### src/rtl/cache_ram_pkg.sv
// Shared widths and transfer-state encoding for the cache <-> RAM line path.
package cache_ram_pkg;

  localparam int RAM_ADDR_SIZE   = 13;
  localparam int RAM_WORD_SIZE   = 16;
  localparam int CACHE_STR_WIDTH = 64;
  localparam int BEATS           = CACHE_STR_WIDTH / RAM_WORD_SIZE;

  typedef enum logic [2:0] {
    IDLE      = 3'd0,
    WR_BEATS  = 3'd1,
    WAIT_WACK = 3'd2,
    RD_ADDR   = 3'd3,
    RD_BEATS  = 3'd4,
    DONE      = 3'd5
  } line_state_e;

endpackage

### src/rtl/ram_wdog.sv
// Clear-on-ack watchdog: counts consecutive ack-low cycles while enabled and
// raises expired once the streak reaches TIMEOUT. The count saturates there.
module ram_wdog #(
  parameter int TIMEOUT = 255
) (
  input  logic clk,
  input  logic rst,
  input  logic en_i,
  input  logic ack_i,
  output logic expired_o
);

  localparam int CW = (TIMEOUT < 1) ? 1 : $clog2(TIMEOUT + 1);
  localparam logic [CW-1:0] LIMIT = CW'(TIMEOUT);

  logic [CW-1:0] cnt_q;
  logic [CW-1:0] cnt_d;

  // Next count: any ack or leaving the waiting states restarts the streak.
  always_comb begin
    cnt_d = cnt_q;
    if (!en_i || ack_i) begin
      cnt_d = '0;
    end else if (cnt_q != LIMIT) begin
      cnt_d = cnt_q + 1'b1;
    end
  end

  // Streak counter register.
  always_ff @(posedge clk) begin
    if (rst) begin
      cnt_q <= '0;
    end else begin
      cnt_q <= cnt_d;
    end
  end

  assign expired_o = en_i && (cnt_q == LIMIT);

endmodule

### src/rtl/ram_line_port.sv
// Line-level port toward the 16-bit RAM bus: a cache line writeback becomes a
// burst of write beats, a refill is gathered from read beats. All outputs are
// decoded from registered state, so nothing combinational reaches the buses.
module ram_line_port #(
  parameter int RAM_ADDR_SIZE   = cache_ram_pkg::RAM_ADDR_SIZE,
  parameter int RAM_WORD_SIZE   = cache_ram_pkg::RAM_WORD_SIZE,
  parameter int CACHE_STR_WIDTH = cache_ram_pkg::CACHE_STR_WIDTH,
  parameter int TIMEOUT         = 255
) (
  input  logic                       ram_clk,
  input  logic                       rst,
  input  logic                       line_req,
  input  logic                       line_rnw,
  input  logic [RAM_ADDR_SIZE-1:0]   line_addr,
  input  logic [CACHE_STR_WIDTH-1:0] line_wdata,
  output logic                       line_busy,
  output logic                       line_done,
  output logic                       line_err,
  output logic [CACHE_STR_WIDTH-1:0] line_rdata,
  output logic [RAM_ADDR_SIZE-1:0]   ram_addr,
  output logic                       ram_avalid,
  output logic                       ram_rnw,
  output logic [RAM_WORD_SIZE-1:0]   ram_wdata,
  input  logic [RAM_WORD_SIZE-1:0]   ram_rdata,
  input  logic                       ram_ack
);

  import cache_ram_pkg::*;

  localparam int N_BEATS = CACHE_STR_WIDTH / RAM_WORD_SIZE;
  localparam int CNT_W   = (N_BEATS < 2) ? 1 : $clog2(N_BEATS);
  localparam logic [CNT_W-1:0] LAST_BEAT = CNT_W'(N_BEATS - 1);

  line_state_e state_q;
  line_state_e state_d;
  logic        err_q;
  logic        err_d;

  logic [RAM_ADDR_SIZE-1:0]   addr_q;
  logic [CACHE_STR_WIDTH-1:0] wdata_q;
  logic [CNT_W-1:0]           cnt_q;
  logic [RAM_WORD_SIZE-1:0]   rbeat_q [N_BEATS];
  logic [RAM_WORD_SIZE-1:0]   wbeat   [N_BEATS];

  logic accept;
  logic capture;
  logic beat_adv;
  logic wdog_en;
  logic wdog_expired;

  assign wdog_en = (state_q == WAIT_WACK) || (state_q == RD_BEATS);

  ram_wdog #(
    .TIMEOUT (TIMEOUT)
  ) u_wdog (
    .clk       (ram_clk),
    .rst       (rst),
    .en_i      (wdog_en),
    .ack_i     (ram_ack),
    .expired_o (wdog_expired)
  );

  // Next-state and datapath strobes; a real ack wins over a same-cycle expiry.
  always_comb begin
    state_d  = state_q;
    err_d    = err_q;
    accept   = 1'b0;
    capture  = 1'b0;
    beat_adv = 1'b0;
    unique case (state_q)
      IDLE: begin
        if (line_req) begin
          accept  = 1'b1;
          err_d   = 1'b0;
          state_d = line_rnw ? RD_ADDR : WR_BEATS;
        end
      end
      WR_BEATS: begin
        beat_adv = 1'b1;
        if (cnt_q == LAST_BEAT) begin
          state_d = WAIT_WACK;
        end
      end
      WAIT_WACK: begin
        if (ram_ack) begin
          err_d   = 1'b0;
          state_d = DONE;
        end else if (wdog_expired) begin
          err_d   = 1'b1;
          state_d = DONE;
        end
      end
      RD_ADDR: begin
        state_d = RD_BEATS;
      end
      RD_BEATS: begin
        if (ram_ack) begin
          capture  = 1'b1;
          beat_adv = 1'b1;
          if (cnt_q == LAST_BEAT) begin
            err_d   = 1'b0;
            state_d = DONE;
          end
        end else if (wdog_expired) begin
          err_d   = 1'b1;
          state_d = DONE;
        end
      end
      DONE: begin
        state_d = IDLE;
      end
      default: begin
        state_d = IDLE;
      end
    endcase
  end

  // State and completion-status registers.
  always_ff @(posedge ram_clk) begin
    if (rst) begin
      state_q <= IDLE;
      err_q   <= 1'b0;
    end else begin
      state_q <= state_d;
      err_q   <= err_d;
    end
  end

  // Request latch, beat counter and refill slots; refill slots clear on accept
  // so a timed-out refill reports zero for every beat it never received.
  always_ff @(posedge ram_clk) begin
    if (rst) begin
      addr_q  <= '0;
      wdata_q <= '0;
      cnt_q   <= '0;
      for (int k = 0; k < N_BEATS; k++) begin
        rbeat_q[k] <= '0;
      end
    end else if (accept) begin
      addr_q  <= line_addr;
      wdata_q <= line_wdata;
      cnt_q   <= '0;
      for (int k = 0; k < N_BEATS; k++) begin
        rbeat_q[k] <= '0;
      end
    end else begin
      if (capture) begin
        rbeat_q[cnt_q] <= ram_rdata;
      end
      if (beat_adv) begin
        cnt_q <= cnt_q + 1'b1;
      end
    end
  end

  // Beat k maps to line bits [k*W +: W], low word first in both directions.
  for (genvar gi = 0; gi < N_BEATS; gi++) begin : g_beat
    assign wbeat[gi] = wdata_q[gi*RAM_WORD_SIZE +: RAM_WORD_SIZE];
    assign line_rdata[gi*RAM_WORD_SIZE +: RAM_WORD_SIZE] = rbeat_q[gi];
  end

  assign line_busy  = (state_q != IDLE) && (state_q != DONE);
  assign line_done  = (state_q == DONE);
  assign line_err   = (state_q == DONE) && err_q;
  assign ram_addr   = addr_q;
  assign ram_avalid = (state_q == WR_BEATS) || (state_q == RD_ADDR);
  assign ram_rnw    = (state_q == RD_ADDR) || (state_q == RD_BEATS);
  assign ram_wdata  = (state_q == WR_BEATS) ? wbeat[cnt_q] : '0;

endmodule
### config.mk
export PLATFORM = ihp-sg13g2
export DESIGN_NAME = ram_line_port
export DESIGN_NICKNAME = d
export VERILOG_FILES = /design/src/rtl/cache_ram_pkg.sv /design/src/rtl/ram_wdog.sv /design/src/rtl/ram_line_port.sv
export SDC_FILE = /design/constraint.sdc
export NUM_CORES = 1
export LEC_CHECK = 0
export BUFFER_PORTS_ARGS = -buffer_cell sg13g2_buf_2
export CORE_MARGIN = 25
export CORE_UTILIZATION = 50
export DETAILED_ROUTE_END_ITERATION = 8
export GPL_TIMING_DRIVEN = 1
export HOLD_SLACK_MARGIN = 0.1
export PLACE_DENSITY = 0.85
export SETUP_SLACK_MARGIN = 0.3
export SLEW_MARGIN = 20
export SYNTH_ARGS = -nofsm -noshare
export SYNTH_HDL_FRONTEND = slang
export SYNTH_HIERARCHICAL = 1
export SYNTH_SLANG_ARGS = --single-unit
### constraint.sdc
create_clock -name ram_clk -period 1.5 [get_ports ram_clk]
set_input_delay 0.3 -clock ram_clk [delete_from_list [all_inputs] [get_ports ram_clk]]
set_output_delay 0.3 -clock ram_clk [all_outputs]
set_load 0.1 [all_outputs]
==> flow_metrics.py, run 1 <==
metrics = {
    "detailed_routing": {
        "ant_nets": 0,
        "wl_metal2_um": 21440,
        "metal4WireLength_um": 1637,
        "dr_wl_metal3_um": 14730,
        "drc_errors": 0,
        "firstDrtPassIters": 4,
        "via_count": 6815,
        "post_drt_wl_per_cell_um": 30.69,
        "via_per_inst": 5.532,
        "drtIter0Drc": 445,
        "drt-total-wl_um": 37810,
    },
    "clocking": {
        "tritoncts": "done",
        "htree_levels": 5,
        "clk_pin_slew_worst_paths_ns": 0.03,
        "numCtsBuffers": 49,
        "root_buffer": "buf_8",
        "clock-sinks": 155,
        "clockBufferDepth": 3,
        "clk_latency_ns": 0.38,
    },
    "grt": {
        "grt_use_metal2": 0.2505,
        "grt_max_degree": 17,
        "gr-usage-metal3": 0.1411,
        "grtUsageTotal": 0.09634,
        "grt_pass1_vias": 6709,
        "antenna_found_initial": 0,
        "grt_remaining_overflow": 0,
        "top_usage_layer": "Metal2",
        "use_metal4": 0.006494,
        "grt_first_pass_wirelength_um": 50030,
    },
    "floorplanning": {
        "pin_count": 196,
        "taps": 0,
        "core-area_um2": 26760,
        "die-area_um2": 46360,
        "initial_core_util": 0.5107,
        "rows": 43,
        "dieHeight_um": 215.3,
        "fp.dieW_um": 215.3,
    },
    "synth": {
        "synth_area_um2": 13670,
        "syn_area_per_cell_um2": 19.41,
        "yosysTopAreaCell": "dfrbpq_1",
        "yosysWarnings": 4,
        "ys_seq_elements": 155,
        "synthTopCellsByArea": "dfrbpq_1 (56%), nand2_1 (8.7%), mux2_1 (8.6%)",
        "ys.flop_type": "dfrbpq_1",
        "syn_inst": 704,
        "yosysTopAreaCellShare": 0.5556,
        "yosysMostFrequentCell": "nand2_1",
        "yosysSeqAreaShare": 0.5556,
        "synth_cell_types": 38,
        "synth_top_cells_by_count": "nand2_1 (163), dfrbpq_1 (155), and2_1 (85)",
    },
    "sta": {
        "drv_slew": 0,
        "drv_fanout": 1,
        "worst_pin_slew_ns": 0.2387,
        "layout_worst_path_cycle_share": 0.9836,
        "relSlewSlack": 0.9048,
        "period_minus_slack_ns": 1.475,
        "setup_viol": 0,
        "fmax_mhz": 677.8,
        "fin_setup_tns_ns": 0,
        "fin_ws_ns": 0.02454,
        "fin_skew_ns": 0.009047,
        "rsz0062_at_grt": "yes",
        "hold_violations": 0,
    },
    "setup_path": {
        "cp_slowest_cell": "mux4_1",
        "reg2reg_depth": 10,
        "critical_path_peak_fanout": 7,
        "crit_chain": "buf_8, mux4_1, and2_2, buf_16",
        "r2r_slack_ns": 0.23,
        "path_delay_family": "multiplexers",
        "arrival_ns": 1.18,
        "critPathCapture": "ram_wdata[8]",
        "start_kind": "flip-flop",
        "critPathKind": "reg -> out",
        "cpPeakStageDelay_ns": 0.24,
        "r2r_end": "wdata_q[3]$_SDFFE_PP0P_",
        "crit_path_end_kind": "primary output",
        "r2r_start": "state_q[2]$_SDFFE_PP0P_",
        "critical_path_depth": 4,
        "worstPathRequired_ns": 1.20,
        "crit_path_start": "cnt_q[0]$_SDFFE_PP0P_",
        "path_buf_inv": 2,
    },
    "layout": {
        "final_nets": 1327,
        "fill_cells": 892,
        "area_growth_syn_to_layout_pct": 56.61,
        "regArea_um2": 7602,
        "diodes": 0,
        "drive_gt1_frac": 0.3636,
        "multi_input_area_um2": 5719,
    },
    "place": {
        "post-place-ws_ns": 0.1233,
        "gp_congestion": 0.5551,
        "portBuffers": 195,
        "post-dp-hpwl_um": 23910,
    },
    "min_path": {
        "hold_class": "in -> reg",
        "whs_path_depth": 3,
    },
    "power_and_ir_drop": {
        "vdd.ir_drop.worst_v": 0.01145,
        "power_density_nw_per_um2": 717.9,
        "p_leak_nw": 579.2,
    },
    "job": {
        "drv_cap": 0,
    },
    "outcome": {
        "status": "complete, but fails checks",
        "violations": "fanout limit",
    },
}
power breakdown:
group / internal (mW) / switching (mW)
Clock: 3.17 / 1.46
Combinational: 2.09 / 2.23
Sequential: 6.24 / 0.184
Total: 11.5 / 3.87
state kept, by name, indices dropped and copies added, names as in the netlist:
signal / cells
u_wdog/cnt_q: 8
ram_addr: 13
err_q: 1
cnt_q: 2
wdata_q: 64
rbeat_q: 64
state_q: 3
through the flow:
step	util	hold slack (ns)	std cells	total power [mW]	instance area, um2
3_3_place_gp	0.6399	0.2853	1075	9.269	17120
6_report	0.7998	0.1127	1232	15.36	21400
2_1_floorplan	-	0.2772	857	8.610	14890
4_1_cts	0.7460	0.1006	1199	14.39	19960
3_5_place_dp	0.6402	0.2898	1076	9.339	17130
5_1_grt	0.7998	0.1030	1232	15.83	21400
cells in the final DEF (no fill, tap or decap), types with 6 or more instances in the layout:
| cell | instances |
|---|---|
| a21oi_1 | 47 |
| a21oi_2 | 39 |
| and2_1 | 68 |
| and2_2 | 17 |
| buf_1 | 45 |
| buf_16 | 40 |
| buf_2 | 191 |
| buf_4 | 11 |
| buf_8 | 78 |
| dfrbpq_1 | 150 |
| dlygate4sd3_1 | 62 |
| inv_1 | 13 |
| mux2_1 | 65 |
| mux4_1 | 16 |
| nand2_1 | 113 |
| nand2_2 | 51 |
| nor3_2 | 7 |
| o21ai_1 | 6 |
| tiehi | 155 |
worst min-delay path, stage by stage:
cell     delay, ns
buf_2         0.06
nand2_2       0.04
a21oi_1       0.05
per-layer routing:
layer	part of all wire	vias to the layer above
Metal1	-	3402
Metal2	0.57	3193
Metal3	0.39	218
Metal4	0.043	2
Metal5	0.000079	-
cell type report:
| cell class | count | area share |
|---|---|---|
| inverter | 8 | 0.002035 |
| tie | 155 | 0.05256 |
| sequential | 155 | 0.3552 |
| clock inverter | 5 | 0.001272 |
| multi-input combinational | 482 | 0.2672 |
| timing repair buffer | 378 | 0.2514 |
| clock buffer | 49 | 0.07028 |
how the worst min path moves through the flow:
stage | startpoint | end | slack, ns
CTS | line_wdata[17] | wdata_q[17]$_SDFFE_PP0P_ | 0.10
global placement | wdata_q[16]$_SDFFE_PP0P_ | wdata_q[16]$_SDFFE_PP0P_ | 0.29
floorplan | wdata_q[23]$_SDFFE_PP0P_ | wdata_q[23]$_SDFFE_PP0P_ | 0.28
global route | line_wdata[32] | wdata_q[32]$_SDFFE_PP0P_ | 0.10
detailed placement | wdata_q[49]$_SDFFE_PP0P_ | wdata_q[49]$_SDFFE_PP0P_ | 0.29
finish | line_wdata[23] | wdata_q[23]$_SDFFE_PP0P_ | 0.11
logic make-up (layout without fill, tap and decap cells):
logic type | count (synthesis) | after routing | synth area share
multiplexers | 81 | 81 | 0.1309
flip-flops | 155 | 155 | 0.5556
AO/OA/AOI/OAI | 98 | 98 | 0.06851
buffers and inverters | 65 | 440 | 0.05696
other | 2 | 155 | 0.001062
XOR/XNOR | 2 | 2 | 0.002124
AND/OR/NAND/NOR | 301 | 301 | 0.1848
repair_timing:
| action | 4_1_cts | 5_1_grt |
|---|---|---|
| gates resized for setup | 68 | 165 |
| setup buffers | 19 | 21 |
| hold endpoints to repair | 50 | 12 |
| hold buffers | 50 | 12 |
| pin swaps | 9 | 40 |
| endpoints found under the setup margin | 94 | 123 |
No activity file was read; power rests on OpenSTA's default activity.
==> run 2, diff against run 1 <==
==> constraint.sdc (replaced) <==
create_clock -name ram_clk -period 1.5 [get_ports ram_clk]
set_input_delay 0.075 -clock ram_clk [delete_from_list [all_inputs] [get_ports ram_clk]]
set_output_delay 0.075 -clock ram_clk [all_outputs]
set_load 0.1 [all_outputs]
==> run 2 against run 1 <==
  * The flow still finishes with violations (fanout limit)
  * Worst hold slack improved by 0.15 ns
  * Global-route usage rose by 0.92 points
  * Worst setup slack improved by 0.17 ns
  * Power fell by 4.8%
==> flow_metrics.py, run 2 (synthesis gave the netlist of run 1 again) <==
metrics = {
    "place": {
        "placed_area_um2": 16540,
        "portBuffers": 195,
        "gp_congestion": 0.5499,
        "post-dp-hpwl_um": 23640,
    },
    "detailed_routing": {
        "firstDrtPassIters": 4,
        "metal4WireLength_um": 1972,
        "wl_metal2_um": 21260,
        "via_per_inst": 5.547,
        "dr_wl_metal3_um": 14940,
        "post_drt_wl_per_cell_um": 30.06,
        "ant_nets": 0,
        "drc_errors": 0,
        "drt-total-wl_um": 38170,
        "via_count": 7045,
        "drtIter0Drc": 452,
    },
    "sta": {
        "fmax_mhz": 765.4,
        "worst_pin_slew_ns": 0.2407,
        "fin_setup_tns_ns": 0,
        "setup_viol": 0,
        "layout_worst_path_cycle_share": 0.8710,
        "drv_slew": 0,
        "hold_violations": 0,
        "fin_skew_ns": 0.003979,
        "period_minus_slack_ns": 1.306,
        "rsz0062_at_grt": "yes",
        "relSlewSlack": 0.9040,
        "drv_fanout": 1,
    },
    "layout": {
        "final_nets": 1365,
        "layout_commonest_cell": "buf_2",
        "finalInstanceArea_um2": 20600,
        "area_growth_syn_to_layout_pct": 50.76,
        "final_core_util": 0.7699,
        "drive_gt1_frac": 0.2606,
        "diodes": 0,
        "layout_common_cells": "buf_2 (199), nand2_1 (160), tiehi (155)",
    },
    "clocking": {
        "tritoncts": "done",
        "root_buffer": "buf_8",
        "clk_pin_slew_worst_paths_ns": 0.03,
        "clk_latency_ns": 0.37,
        "htree_levels": 5,
        "clockBufferDepth": 3,
        "numCtsBuffers": 49,
        "clock-sinks": 155,
    },
    "setup_path": {
        "critPathCapture": "ram_wdata[15]",
        "reg2reg_depth": 10,
        "r2r_end": "err_q$_SDFFE_PP0P_",
        "critical_path_depth": 6,
        "crit_path_end_kind": "primary output",
        "path_common_cell": "buf_8",
        "critical_path_peak_fanout": 8,
        "path_delay_family": "simple AND/OR/NAND/NOR gates",
        "crit_chain": "buf_8, nand2b_2, nor2_2, buf_8, and2_1, buf_8",
        "cpPeakStageDelay_ns": 0.19,
        "path_buf_inv": 3,
        "cp_slowest_cell": "dfrbpq_2",
        "worstPathRequired_ns": 1.42,
        "crit_path_start": "state_q[2]$_SDFFE_PP0P_",
        "start_kind": "flip-flop",
        "critPathKind": "reg -> out",
        "r2r_slack_ns": 0.20,
        "r2r_start": "state_q[2]$_SDFFE_PP0P_",
        "arrival_ns": 1.23,
    },
    "grt": {
        "grt_first_pass_wirelength_um": 54580,
        "grt_remaining_overflow": 0,
        "grt_max_degree": 17,
        "antenna_found_initial": 0,
        "grtUsageTotal": 0.1055,
        "grt_pass1_vias": 7014,
    },
    "power_and_ir_drop": {
        "power.total_mw": 14.63,
        "power_density_nw_per_um2": 710.3,
        "p_leak_nw": 597.6,
        "vdd.ir_drop.worst_v": 0.01300,
    },
    "floorplanning": {
        "die-area_um2": 46360,
        "taps": 0,
        "rows": 43,
        "initial_core_util": 0.5107,
        "pin_count": 196,
        "core-area_um2": 26760,
        "dieHeight_um": 215.3,
        "fp.dieW_um": 215.3,
    },
    "job": {
        "drv_cap": 0,
    },
    "outcome": {
        "status": "complete, but fails checks",
        "violations": "fanout limit",
    },
    "min_path": {
        "hold_class": "in -> reg",
    },
}
==> run 2: final cells by class <==
cell class / instances / area, um2
clock inverter: 5 / 27.22
multi-input combinational: 482 / 5334
inverter: 8 / 43.55
timing repair buffer: 416 / 4968
clock buffer: 49 / 1504
sequential: 155 / 7601
tie: 155 / 1125
fill: 959 / 6158
==> run 2: how the worst min path moves through the flow <==
stage	cells past startpoint	from	end
floorplan	2	line_addr[0]	ram_addr[0]$_SDFFE_PP0P_
global placement	3	line_addr[12]	ram_addr[12]$_SDFFE_PP0P_
detailed placement	3	line_wdata[15]	wdata_q[15]$_SDFFE_PP0P_
CTS	4	line_wdata[18]	wdata_q[18]$_SDFFE_PP0P_
global route	4	line_wdata[6]	wdata_q[6]$_SDFFE_PP0P_
finish	4	line_wdata[6]	wdata_q[6]$_SDFFE_PP0P_
==> run 2: repair_timing <==
action	4_1_cts	5_1_grt
cloned	0	0
hold buffers	97	0
setup endpoints to repair	71	142
resized for setup	76	39
endpoints found under the hold margin	152	0
pin swaps	5	16
setup buffers	18	20
==> run 2: per-stage QoR <==
| stage | setup WS (ns) | instances | hold slack, ns |
|---|---|---|---|
| 2_1_floorplan | 0.3195 | 857 | 0.1808 |
| 3_3_place_gp | 0.2204 | 1081 | 0.2467 |
| 3_5_place_dp | 0.1979 | 1081 | 0.2471 |
| 4_1_cts | 0.1682 | 1250 | 0.2322 |
| 5_1_grt | 0.1161 | 1270 | 0.2490 |
| 6_report | 0.1936 | 1270 | 0.2604 |
==> run 2: layer usage <==
metal   track usage  share of wire  vias to the layer above
Metal1            -              -                     3483
Metal2       0.2833           0.56                     3264
Metal3       0.1482           0.39                      298
Metal4     0.006303          0.052                        0
Metal5            0              0                        -
==> run 2: worst min-delay path: cells and delay by family <==
kind	cells	cell delay, ns
simple gates	1	0.03
compound gates	1	0.05
buf+inv	2	0.43
==> run 2: report_power, final <==
| group | switching, mW | internal (mW) |
|---|---|---|
| Sequential | 0.194 | 6.24 |
| Combinational | 2.06 | 1.52 |
| Clock | 1.45 | 3.17 |
